--- config.mk ---
export PLATFORM = ihp-sg13g2
export DESIGN_NAME = instruction_fetch
export DESIGN_NICKNAME = d
export VERILOG_FILES = /design/src/rtl/fetch_pkg.sv /design/src/rtl/fetch_fifo.sv /design/src/rtl/instruction_fetch.sv
export SDC_FILE = /design/constraint.sdc
export NUM_CORES = 1
export LEC_CHECK = 0
export BUFFER_PORTS_ARGS = -buffer_cell sg13g2_buf_2
export CORE_ASPECT_RATIO = 0.5
export CORE_UTILIZATION = 56
export CTS_CLUSTER_DIAMETER = 60
export CTS_CLUSTER_SIZE = 8
export DETAILED_ROUTE_END_ITERATION = 10
export HOLD_SLACK_MARGIN = 0.06
export PLACE_DENSITY = 0.82
export SETUP_SLACK_MARGIN = 0.05
export SLEW_MARGIN = 20
export SYNTH_ARGS = -nofsm -noshare
export SYNTH_HDL_FRONTEND = slang
export SYNTH_HIERARCHICAL = 1
export SYNTH_SLANG_ARGS = --single-unit
--- constraint.sdc ---
create_clock -name clk -period 2.32 [get_ports clk]
set_input_delay 0.232 -clock clk [delete_from_list [all_inputs] [get_ports clk]]
set_output_delay 0.232 -clock clk [all_outputs]
set_load 0.005 [all_outputs]
--- src/rtl/fetch_pkg.sv ---
// -----------------------------------------------------------------------------
// fetch_pkg
// Shared definitions for the instruction fetch stage.
//   INSTR_W        : instruction word width (32-bit MIPS words)
//   FETCH_ADDR_W   : default byte-address width of the instruction memory
//   FETCH_RESET_PC : default first fetch address after reset (word-aligned)
//   FIFO_DEPTH     : number of {pc, instr} entries buffered toward decode
//   fetch_entry_t  : one buffered instruction with the address it came from
// -----------------------------------------------------------------------------
package fetch_pkg;

  localparam int INSTR_W      = 32;
  localparam int FETCH_ADDR_W = 8;
  localparam int FIFO_DEPTH   = 2;

  localparam logic [FETCH_ADDR_W-1:0] FETCH_RESET_PC = '0;

  typedef struct packed {
    logic [FETCH_ADDR_W-1:0] pc;
    logic [INSTR_W-1:0]      instr;
  } fetch_entry_t;

endpackage : fetch_pkg

--- src/rtl/fetch_fifo.sv ---
// -----------------------------------------------------------------------------
// fetch_fifo
// Two-entry first-word-fall-through buffer between the instruction memory
// response and the decode handshake. Push and pop may happen in the same
// cycle; flush empties the buffer and takes priority over a push.
//
// Ports
//   clk       : clock, rising edge
//   reset     : asynchronous active-high reset
//   push      : write push_data this cycle
//   push_data : entry to store
//   pop       : consumer takes the head entry this cycle
//   flush     : discard every stored entry (and any push this cycle)
//   head      : oldest stored entry (meaningful only while count != 0)
//   count     : number of stored entries, 0..2
// -----------------------------------------------------------------------------
module fetch_fifo
  import fetch_pkg::*;
#(
  parameter type entry_t = fetch_entry_t
) (
  input  logic       clk,
  input  logic       reset,
  input  logic       push,
  input  entry_t     push_data,
  input  logic       pop,
  input  logic       flush,
  output entry_t     head,
  output logic [1:0] count
);

  localparam logic [1:0] FULL_COUNT = 2'(FIFO_DEPTH);

  logic       wr_ptr_reg;
  logic       rd_ptr_reg;
  logic [1:0] count_reg;
  logic       do_push;
  logic       do_pop;

  // A pop on an empty buffer is ignored; a push into a full buffer is only
  // legal when the head leaves in the same cycle.
  assign do_pop  = pop && !flush && (count_reg != 2'd0);
  assign do_push = push && !flush && ((count_reg != FULL_COUNT) || do_pop);

  // Storage: one register per slot, written when the write pointer selects it.
  for (genvar gi = 0; gi < FIFO_DEPTH; gi++) begin : g_slot
    entry_t data_reg;

    always_ff @(posedge clk or posedge reset) begin
      if (reset) begin
        data_reg <= '0;
      end else if (do_push && (wr_ptr_reg == 1'(gi))) begin
        data_reg <= push_data;
      end
    end
  end

  always_ff @(posedge clk or posedge reset) begin
    if (reset) begin
      wr_ptr_reg <= 1'b0;
      rd_ptr_reg <= 1'b0;
      count_reg  <= 2'd0;
    end else if (flush) begin
      wr_ptr_reg <= 1'b0;
      rd_ptr_reg <= 1'b0;
      count_reg  <= 2'd0;
    end else begin
      if (do_push) begin
        wr_ptr_reg <= ~wr_ptr_reg;
      end
      if (do_pop) begin
        rd_ptr_reg <= ~rd_ptr_reg;
      end
      count_reg <= count_reg + 2'(do_push) - 2'(do_pop);
    end
  end

  assign head  = rd_ptr_reg ? g_slot[1].data_reg : g_slot[0].data_reg;
  assign count = count_reg;

  // The upstream request rule must never let a response arrive into a full
  // buffer that is not draining this cycle.
  a_no_overflow : assert property (
    @(posedge clk) disable iff (reset)
      !(push && !flush && (count_reg == FULL_COUNT) && !(pop && (count_reg != 2'd0)))
  );

endmodule : fetch_fifo

--- src/rtl/instruction_fetch.sv ---
// -----------------------------------------------------------------------------
// instruction_fetch
// Fetch stage of the MIPS core. Owns the program counter, issues word reads
// to a byte-addressed instruction memory with one cycle of read latency and
// hands big-endian instructions plus their PC to decode over valid/ready.
// A 2-entry buffer absorbs decode back-pressure while sustaining one
// instruction per cycle. Branch/jump redirects override sequential fetch.
//
// Ports
//   clk            : clock, rising edge
//   reset          : asynchronous active-high reset
//   imem_req       : instruction memory read request this cycle
//   imem_addr      : word-aligned byte address of the request
//   imem_rdata     : read data, valid the cycle after imem_req (big-endian)
//   redirect_valid : taken branch/jump; new stream starts at redirect_pc
//   redirect_pc    : redirect target, low two bits ignored
//   if_valid       : if_instr / if_pc / if_pc_plus4 are valid
//   if_ready       : decode accepts the presented instruction
//   if_instr       : instruction word
//   if_pc          : address of if_instr
//   if_pc_plus4    : if_pc + 4, wrapping at the address width
// -----------------------------------------------------------------------------
module instruction_fetch
  import fetch_pkg::*;
#(
  parameter int                ADDR_W   = FETCH_ADDR_W,
  parameter logic [ADDR_W-1:0] RESET_PC = FETCH_RESET_PC
) (
  input  logic               clk,
  input  logic               reset,
  output logic               imem_req,
  output logic [ADDR_W-1:0]  imem_addr,
  input  logic [INSTR_W-1:0] imem_rdata,
  input  logic               redirect_valid,
  input  logic [ADDR_W-1:0]  redirect_pc,
  output logic               if_valid,
  input  logic               if_ready,
  output logic [INSTR_W-1:0] if_instr,
  output logic [ADDR_W-1:0]  if_pc,
  output logic [ADDR_W-1:0]  if_pc_plus4
);

  typedef struct packed {
    logic [ADDR_W-1:0]  pc;
    logic [INSTR_W-1:0] instr;
  } entry_t;

  localparam logic [ADDR_W-1:0] ALIGN_MASK = {{(ADDR_W-2){1'b1}}, 2'b00};
  localparam logic [ADDR_W-1:0] WORD_BYTES = ADDR_W'(4);

  logic [ADDR_W-1:0] fetch_pc_reg;
  logic [ADDR_W-1:0] fetch_pc_next;
  logic              run_reg;
  logic              inflight_reg;
  logic [ADDR_W-1:0] inflight_pc_reg;

  logic              pop;
  logic              push;
  entry_t            push_entry;
  entry_t            head;
  logic [1:0]        count;
  logic [2:0]        occupancy;

  // ---------------------------------------------------------------------------
  // Request rule: entries already buffered plus the response still in flight,
  // minus the one decode takes this cycle, must leave room for one more.
  // ---------------------------------------------------------------------------
  assign pop       = if_valid && if_ready;
  assign occupancy = {1'b0, count} + {2'b00, inflight_reg} - {2'b00, pop};
  assign imem_req  = run_reg && !redirect_valid && (occupancy < 3'd2);
  assign imem_addr = fetch_pc_reg;

  // A response landing in a redirect cycle belongs to the abandoned stream.
  assign push             = inflight_reg && !redirect_valid;
  assign push_entry.pc    = inflight_pc_reg;
  assign push_entry.instr = imem_rdata;

  always_comb begin
    fetch_pc_next = fetch_pc_reg;
    if (redirect_valid) begin
      fetch_pc_next = redirect_pc & ALIGN_MASK;
    end else if (imem_req) begin
      fetch_pc_next = fetch_pc_reg + WORD_BYTES;
    end
  end

  // run_reg holds fetch off for the first edge after reset release so the
  // first request appears one cycle after that edge.
  always_ff @(posedge clk or posedge reset) begin
    if (reset) begin
      fetch_pc_reg    <= RESET_PC;
      run_reg         <= 1'b0;
      inflight_reg    <= 1'b0;
      inflight_pc_reg <= '0;
    end else begin
      fetch_pc_reg <= fetch_pc_next;
      run_reg      <= 1'b1;
      inflight_reg <= imem_req;
      if (imem_req) begin
        inflight_pc_reg <= fetch_pc_reg;
      end
    end
  end

  fetch_fifo #(
    .entry_t (entry_t)
  ) u_fetch_fifo (
    .clk       (clk),
    .reset     (reset),
    .push      (push),
    .push_data (push_entry),
    .pop       (pop),
    .flush     (redirect_valid),
    .head      (head),
    .count     (count)
  );

  // Outputs read as zero whenever nothing is presented, so stale buffer
  // contents never leak toward decode.
  assign if_valid    = (count != 2'd0);
  assign if_instr    = if_valid ? head.instr : '0;
  assign if_pc       = if_valid ? head.pc : '0;
  assign if_pc_plus4 = if_valid ? (head.pc + WORD_BYTES) : '0;

endmodule : instruction_fetch

==> reports/metrics.yaml, run 1 <==
max_cap_violations: 0
regArea_um2: 4800
path_max_fanout: 7
htreeDepth: 4
hold_viol: 0
die_w_um: 211
fmax_mhz: 537
numClockSinks: 98
crit_chain: "buf_1 -> mux2_1 -> nand4_1 -> nor2_1 -> xnor2_1 -> nor2_1 -> buf_2"
synthFlopType: "dfrbpq_1"
rsz0062_at_grt: "no"
end_kind: "output port"
critPathMaxStageDelay_ns: 0.27
finClkSkew_ns: 0.00490
tightest_slew_ns: 0.347
grt_start_max_net_pins: 17
die-area_um2: 26000
initial_core_util_pct: 59.6
wl_per_cell_um: 28.1
p_per_area_nw_per_um2: 510
synthCells: 389
cts_tree: "done"
relSlewSlack_pct: 86.2
synth_most_common_cell: "mux2_1"
largest_reg_flops: 80
antenna_found_initial: 0
drt-initial-drc-count: 161
netlist_area_um2: 8710
min_period_ns: 1.86
path_class: "reg2out"
synth_top_cell_by_area: "dfrbpq_1"
violations: "max-fanout violations"
cts-root-buf: "buf_8"
totalWireLength_um: 15200
fin_nets: 573
final_util_pct: 71.5
area_growth_pct: 19.9
metal4_length_um: 132
drive_gt1_share_pct: 22.6
taps: 0
synth_common_cells: "mux2_1, dfrbpq_1, nor2b_1"
vias: 3173
grtUsageTotal_pct: 7.90
synth_area_leaders: "dfrbpq_1, mux2_1, nor2b_1, buf_8, nand3_1"
drv_slew: 0
postCtsSetupRepairBufs: 0
combPwrFrac_pct: 14.1
p_leak_nw: 342
grt_overflow_total: 0
design.core.area_um2: 14600
drt_first_pass_iters: 4
ios: 102
worst_path_most_repeated_cell: "nor2_1"
synth_warnings: 4
ctsResizeCount: 0
fanout_violations: 1
pwr-share-clk_pct: 29.3
ctsHoldBuffers: 0
worstPathArrival_ns: 1.63
syn_area_per_cell_um2: 22.4
finalSetupViolations: 0
place_congestion: 0.498
multi_input_area_um2: 3490
place_inst: 510
cts_buffers: 17
wl_metal3_um: 6220
switching_share_pct: 17.5
drc: 0
avgViaCountPerCell: 5.87
finalCritPeriodShare_pct: 80.3
cp.required_ns: 2.09
fp.dieH_um: 123
outcome: "complete, but fails checks"
clock_path_buffers: 2
path_delay_family: "simple AND/OR/NAND/NOR gates"
min_path_type: "in2reg"
yosysTopAreaCellShare_pct: 55.1
switchingPower_mw: 0.934
power.internal_mw: 4.39
tns_ns: 0
setup_slack_ns: 0.458
port_buffers: 97
ys_ff_latch: 98
grt_pass1_vias: 3491
place_ws_ns: 0.623
cts.clk_slew.worst_paths_ns: 0.03
crit_slowest_cell: "dfrbpq_1"
fill_cells: 639
ys_types: 28
wl_metal2_um: 8820
power.share.sequential_pct: 56.6
synth_seq_area_share_pct: 55.1
grt_pass1_wl_um: 24000
clock_latency_ns: 0.30
maxUsedRoutingLayer: "Metal5"
cp-start-kind: "register"
antenna_cells: 0
worstPathBufferInverterCount: 2
final_antenna_net_count: 0
num_rows: 22
fin_cells: 541
dp_hpwl_um: 11400
ir_worst_vdd_uv: 7090
routing by layer:
layer | vias up | track usage (%)
Metal1 | 1714 | -
Metal2 | 1414 | 21.0
Metal3 | 41 | 11.6
Metal4 | 4 | 0
Metal5 | - | 0
logic make-up (layout without fill, tap and decap cells):
logic type | after synthesis | after routing | synth area share, %
XOR/XNOR | 6 | 6 | 1.00
other | 2 | 7 | 0.167
AND/OR/NAND/NOR | 100 | 100 | 10.4
flip-flops | 98 | 98 | 55.1
AO/OA/AOI/OAI | 21 | 21 | 2.46
multiplexers | 126 | 126 | 26.3
buffers and inverters | 36 | 183 | 4.60
tightest hold or removal path, delay by kind of cell:
family        cells  cell delay [ns]
simple gates      2             0.08
buf+inv           1             0.06
placed cells by master, fill, tap and decap left out, types with 11 or more instances in the layout:
| cell | count |
|---|---|
| mux2_1 | 125 |
| buf_2 | 101 |
| dfrbpq_1 | 98 |
| nor2b_1 | 46 |
| buf_1 | 42 |
| inv_1 | 23 |
| buf_16 | 16 |
| nor2_1 | 15 |
| nand3_1 | 13 |
| o21ai_1 | 11 |
power groups by stage:
stage	logic, mW	clock network, mW	registers (mW)
global route	0.818	1.66	3.04
CTS	0.757	1.59	3.01
finish	0.751	1.56	3.01
floorplan	0.576	0	2.97
detailed placement	0.747	0	3.03
global placement	0.728	0	3.01
stage by stage:
| stage | cell area, um2 | power [mW] | hold WS, ns |
|---|---|---|---|
| global placement | 9610 | 3.74 | 0.308 |
| floorplan | 8750 | 3.55 | 0.288 |
| global route | 10400 | 5.52 | 0.107 |
| finish | 10400 | 5.32 | 0.121 |
| CTS | 10400 | 5.36 | 0.108 |
| detailed placement | 9610 | 3.77 | 0.309 |
area by class of cell:
cell class	instances	area share, %
Sequential cell	98	46.0
Multi-Input combinational cell	253	33.5
Timing Repair Buffer	143	11.7
Clock buffer	17	7.18
Clock inverter	14	0.730
Tie cell	7	0.487
Inverter	9	0.469
final timing paths:
kind                                                      from                                  end  slack (ns)  cells past startpoint
max                                    u_fetch_fifo/rd_ptr_reg                       if_pc_plus4[7]        0.46                      7
min                                             redirect_pc[2]                         imem_addr[2]        0.12                      3
max reg2reg                              u_fetch_fifo/count[0]  u_fetch_fifo/g_slot[1].data_reg[10]        0.64                      7
min reg2reg                u_fetch_fifo/g_slot[0].data_reg[39]  u_fetch_fifo/g_slot[0].data_reg[39]        0.32                      1
max in group asynchronous                                reset  u_fetch_fifo/g_slot[1].data_reg[15]        1.48                      4
min in group asynchronous                                reset                         imem_addr[2]        0.30                      2
(Power assumes the default switching activity.)
==> inputs of run 2 (changes only) <==
==> constraint.sdc (replaced) <==
create_clock -name clk -period 1.8 [get_ports clk]
set_input_delay 0.18 -clock clk [delete_from_list [all_inputs] [get_ports clk]]
set_output_delay 0.18 -clock clk [all_outputs]
set_load 0.005 [all_outputs]
==> run 2 against run 1 <==
Compared with the run above: the flow still finishes with violations (max-fanout violations); global-route usage is 0.29 points lower; sequential share of layout area is 0.94 points lower; setup slack worse by 0.29 ns; cell area is 2.1% higher; cell count is 3.0% higher; power is 29% higher; combinational power is 30% higher; die area stayed put; count of clock-buffer cells in the layout stayed put; critical path depth is 2 lower; clock skew is 0.0055 ns higher; clock power is 28% higher; critical path type unchanged; largest cell class unchanged.
==> reports/metrics.yaml, run 2 (synthesis gave the netlist of run 1 again) <==
cts_buffers: 17
p_per_area_nw_per_um2: 642
wl_per_cell_um: 26.3
design.core.area_um2: 14600
antenna_cells: 0
avgViaCountPerCell: 5.71
taps: 0
finalCritPeriodShare_pct: 90.5
place_inst: 515
outcome: "complete, but fails checks"
use_metal4_pct: 0
wl_metal3_um: 6220
finClkSkew_ns: 0.0104
rsz0062_at_grt: "yes"
vias: 3179
initial_core_util_pct: 59.6
num_rows: 22
mostFrequentLayoutCell: "mux2_1"
drt-initial-drc-count: 103
clock_latency_ns: 0.30
r2r_slack_ns: 0.28
die_w_um: 211
ir_worst_vdd_uv: 19300
drt_first_pass_iters: 4
dp_hpwl_um: 11400
cp.required_ns: 1.62
tightest_slew_ns: 0.354
violations: "max-fanout violations"
min_period_ns: 1.63
max_cap_violations: 0
largest_reg_flops: 80
ios: 102
clock_path_buffers: 2
cts.clk_slew.worst_paths_ns: 0.03
wl_metal2_um: 8350
port_buffers: 97
cts_tree: "done"
metal4_length_um: 84
hold_viol: 0
totalWireLength_um: 14700
min_path_type: "in2reg"
fin_nets: 589
grt_overflow_total: 0
grt_pass1_vias: 3475
place_congestion: 0.505
grt_start_max_net_pins: 17
power_mw: 6.84
path_class: "reg2out"
numClockSinks: 98
tns_ns: 0
end_kind: "output port"
drv_slew: 0
grt_pass1_wl_um: 23100
drc: 0
area_growth_pct: 22.4
use_metal2_pct: 19.3
final_antenna_net_count: 0
path_max_fanout: 8
fin_cells: 557
finalSetupViolations: 0
p_leak_nw: 334
cts-root-buf: "buf_8"
use_metal3_pct: 12.0
htreeDepth: 4
fanout_violations: 1
final_util_pct: 73.0
relSlewSlack_pct: 85.9
antenna_found_initial: 0
fp.dieH_um: 123
worstPathArrival_ns: 1.45
grtUsageTotal_pct: 7.61
die-area_um2: 26000
final_cell_mix: "mux2_1, buf_2, dfrbpq_1"
drive_gt1_share_pct: 23.0
fmax_mhz: 614
fill_cells: 610
busiest_layer: "Metal2"
cp-start-kind: "register"
==> run 2: path summary, 6_finish.rpt <==
check / from / end / depth (start not counted)
max: u_fetch_fifo/rd_ptr_reg / if_instr[13] / 5
min: redirect_pc[2] / imem_addr[2] / 3
max reg2reg: u_fetch_fifo/count[0] / u_fetch_fifo/g_slot[1].data_reg[35] / 7
min reg2reg: u_fetch_fifo/g_slot[1].data_reg[34] / u_fetch_fifo/g_slot[1].data_reg[34] / 1
max in group asynchronous: reset / u_fetch_fifo/g_slot[1].data_reg[9] / 5
min in group asynchronous: reset / u_fetch_fifo/g_slot[0].data_reg[36] / 2
==> run 2: area by class of cell <==
cell class,instances,area (um2),area share (%)
Clock buffer,17,749,7.03
Clock inverter,14,76.2,0.715
Inverter,9,50.8,0.477
Sequential cell,98,4800,45.0
Timing Repair Buffer,159,1440,13.5
Multi-Input combinational cell,253,3490,32.8
Tie cell,7,50.8,0.477
==> run 2: routing by layer <==
layer   part of all wire [%]  up-vias
Metal1                     -     1739
Metal2                    57     1421
Metal3                    42       19
Metal4                  0.57        0
Metal5                     0        -
==> run 2: per-stage QoR <==
stage / hold slack, ns / setup slack, ns / instance area (um2)
after floorplan: 0.236 / 0.350 / 8750
after CTS: 0.0601 / 0.0876 / 10600
after global routing: 0.0606 / 0.0390 / 10700
final: 0.0673 / 0.171 / 10700
after global placement: 0.308 / 0.342 / 9660
after detailed placement: 0.310 / 0.282 / 9660
==> run 2: timing repair <==
| action | in CTS | in global routing |
|---|---|---|
| hold buffers | 6 | 4 |
| setup endpoints to repair | 0 | 9 |
| gates resized for setup | 0 | 1 |
| setup buffers | 0 | 1 |
| hold endpoints to repair | 7 | 6 |
==> run 2: where the power goes <==
part | internal, mW | total [mW] | switching [mW]
Sequential | 3.67 | 3.87 | 0.201
Clock | 1.35 | 1.99 | 0.641
Combinational | 0.651 | 0.979 | 0.328
==> run 2: worst max-delay path, stage by stage (launching register included) <==
cell      delay (ns)
dfrbpq_1        0.27
buf_1           0.23
buf_1           0.28
mux2_1          0.22
nor2b_1         0.08
buf_2           0.08
==> inputs of run 3 (changes only) <==
--- a/config.mk
+++ b/config.mk
@@ -7,7 +7,7 @@
 export LEC_CHECK = 0
 export BUFFER_PORTS_ARGS = -buffer_cell sg13g2_buf_2
 export CORE_ASPECT_RATIO = 0.5
-export CORE_UTILIZATION = 56
+export CORE_UTILIZATION = 55
 export CTS_CLUSTER_DIAMETER = 60
 export CTS_CLUSTER_SIZE = 8
 export DETAILED_ROUTE_END_ITERATION = 10
@@ -17,5 +17,4 @@
 export SLEW_MARGIN = 20
 export SYNTH_ARGS = -nofsm -noshare
 export SYNTH_HDL_FRONTEND = slang
-export SYNTH_HIERARCHICAL = 1
 export SYNTH_SLANG_ARGS = --single-unit
==> run 3 against run 2 <==
Compared with the run above: the flow still finishes with violations (max-fanout violations); hold slack improved by 0.014 ns; maximum frequency is 3.6% higher; synthesized cell count grew 2.6%; first-iteration DRC count grew 21%; core utilization decreased by 3.1 points; non-clock buffer count is 4 lower; register-to-register slack improved by 0.16 ns; largest cell class unchanged; clock power down 3%; largest power group unchanged; via count fell by 1.6%; cell count down 2.2%; setup slack better by 0.056 ns; cell area down 5.4%.
==> reports/metrics.yaml, run 3 <==
drt_first_pass_iters: 4
mostFrequentLayoutCell: "buf_2"
ios: 102
switching_share_pct: 17.3
finalSetupViolations: 0
clock_latency_ns: 0.30
grt_overflow_total: 0
wl_per_cell_um: 27.5
min_period_ns: 1.57
clock_path_buffers: 2
cts_buffers: 17
drt-initial-drc-count: 125
fill_cells: 651
place_congestion: 0.487
crit_slowest_cell: "dfrbpq_1"
vias: 3129
die-area_um2: 25600
placed_area_um2: 9130
ir_worst_vdd_uv: 8960
cts.clk_slew.worst_paths_ns: 0.03
initial_core_util_pct: 57.8
fp.dieH_um: 122
grt_pass1_wl_um: 22900
grt_pass1_vias: 3437
ctsHoldBuffers: 8
totalWireLength_um: 15000
synth_top_cell_by_area: "dfrbpq_1"
cp-start-kind: "register"
p_per_area_nw_per_um2: 635
max_cap_violations: 0
synth_most_common_cell: "dfrbpq_1"
synth_common_cells: "dfrbpq_1, mux2_1, a21oi_1, nand2_1, nand2b_1"
synth_seq_area_share_pct: 55.2
finalCritPeriodShare_pct: 87.4
num_rows: 22
antenna_found_initial: 0
tns_ns: 0
fmax_mhz: 636
end_kind: "output port"
hold_viol: 0
ctsResizeCount: 0
avgViaCountPerCell: 5.74
antenna_cells: 0
pwr-share-clk_pct: 30.3
synth_warnings: 1
final_cell_mix: "buf_2, dfrbpq_1, mux2_1"
drive_gt1_share_pct: 23.5
port_buffers: 93
fanout_violations: 1
netlist_area_um2: 8350
synthCells: 399
area_growth_pct: 20.8
final_area_um2: 10100
cp.required_ns: 1.62
grtUsageTotal_pct: 7.94
critPathMaxStageDelay_ns: 0.27
p_leak_nw: 350
die_w_um: 209
yosysTopAreaCellShare_pct: 55.2
ys_types: 34
synthFlopType: "dfrbpq_1"
path_class: "reg2out"
synth_area_leaders: "dfrbpq_1, mux2_1, a21oi_1, nand2b_1, nand2_1"
postCtsSetupRepairBufs: 0
outcome: "complete, but fails checks"
grt_start_max_net_pins: 17
numClockSinks: 94
rsz0062_at_grt: "no"
crit_chain: "buf_1 -> mux2_1 -> and2_1 -> a21o_1 -> a21oi_1 -> buf_2"
largest_reg_flops: 76
design.core.area_um2: 14400
finClkSkew_ns: 0.00407
htreeDepth: 4
power.share.sequential_pct: 58.0
relSlewSlack_pct: 89.4
drv_slew: 0
worstPathArrival_ns: 1.39
tightest_slew_ns: 0.265
fin_nets: 589
violations: "max-fanout violations"
cts_tree: "done"
drc: 0
dp_hpwl_um: 11300
final_antenna_net_count: 0
ys_ff_latch: 94
syn_area_per_cell_um2: 20.9
power.internal_mw: 5.29
path_max_fanout: 8
min_path_type: "in2reg"
taps: 0
switchingPower_mw: 1.11
cts-root-buf: "buf_8"
combPwrFrac_pct: 11.7
[run 3: changes by cell type after synthesis, moves of 5 or more]
cell	previous run	this run
nand2_1	6	41
mux2_1	125	86
and2_1	0	7
nor2b_1	46	2
buf_8	9	3
nand2b_1	5	34
nand3_1	13	3
inv_1	9	4
nor2_1	15	9
a21oi_1	3	41
[run 3: power by group through the flow]
stage	Sequential [mW]	Clock (mW)	Combinational (mW)
final	3.71	1.94	0.752
after global routing	3.75	2.04	0.831
after CTS	3.71	1.96	0.750
after detailed placement	3.73	0	0.731
after global placement	3.72	0	0.701
after floorplan	3.66	0	0.555
[run 3: final timing paths]
path / start / end / slack (ns) / cells past startpoint
setup / recovery: u_fetch_fifo.rd_ptr_reg / if_pc_plus4[7] / 0.23 / 6
min in group asynchronous: reset / u_fetch_fifo.g_slot[1].data_reg[23] / 0.16 / 2
setup reg to reg: u_fetch_fifo.count[0] / u_fetch_fifo.g_slot[0].data_reg[11] / 0.44 / 5
hold / removal: imem_rdata[28] / u_fetch_fifo.g_slot[1].data_reg[28] / 0.08 / 2
max in group asynchronous: reset / u_fetch_fifo.g_slot[1].data_reg[4] / 1.17 / 4
hold reg to reg: u_fetch_fifo.g_slot[0].data_reg[18] / u_fetch_fifo.g_slot[0].data_reg[18] / 0.32 / 1
[run 3: logic make-up (layout without fill, tap and decap cells)]
kind of cell / after synthesis / in the layout / synth area share [%]
AO/OA/AOI/OAI: 55 / 55 / 6.13
XOR/XNOR: 11 / 11 / 1.91
buffers and inverters: 38 / 179 / 6.06
flip-flops: 94 / 94 / 55.2
multiplexers: 86 / 86 / 18.7
other: 2 / 7 / 0.174
AND/OR/NAND/NOR: 113 / 113 / 11.9
[run 3: critical path: cells and delay by family, from the launching register on]
family,cells,cell delay [ns]
DFF,1,0.27
and+or+nand+nor,1,0.10
muxes,1,0.23
buffers and inverters,2,0.31
AOI/OAI and AO/OA,2,0.20
[run 3: per-stage QoR]
| stage | hold slack, ns | util, % | setup slack, ns | power (mW) | cells |
|---|---|---|---|---|---|
| floorplan | 0.279 | - | 0.591 | 4.21 | 404 |
| global placement | 0.306 | 63.2 | 0.456 | 4.42 | 514 |
| detailed placement | 0.310 | 63.2 | 0.373 | 4.46 | 514 |
| CTS | 0.0627 | 69.3 | 0.194 | 6.43 | 541 |
| global route | 0.0618 | 69.8 | 0.0810 | 6.62 | 545 |
| finish | 0.0814 | 69.8 | 0.227 | 6.40 | 545 |
[run 3: area by class of cell]
| type | count | area (um2) | share of cell area (%) |
|---|---|---|---|
| clock buffers | 17 | 749 | 7.43 |
| repair buffers | 155 | 1420 | 14.0 |
| tie cells | 7 | 50.8 | 0.504 |
| flip-flops and latches | 94 | 4600 | 45.7 |
| clock inverters | 2 | 10.9 | 0.108 |
| multi-input cells | 265 | 3220 | 31.9 |
| inverters | 5 | 30.8 | 0.306 |
[run 3: routing by layer]
metal | up-vias | wire, um | global-route usage [%]
Metal5 | - | 0 | 0
Metal4 | 0 | 134 | 0
Metal3 | 31 | 6220 | 12.0
Metal2 | 1389 | 8600 | 21.1
Metal1 | 1709 | - | -
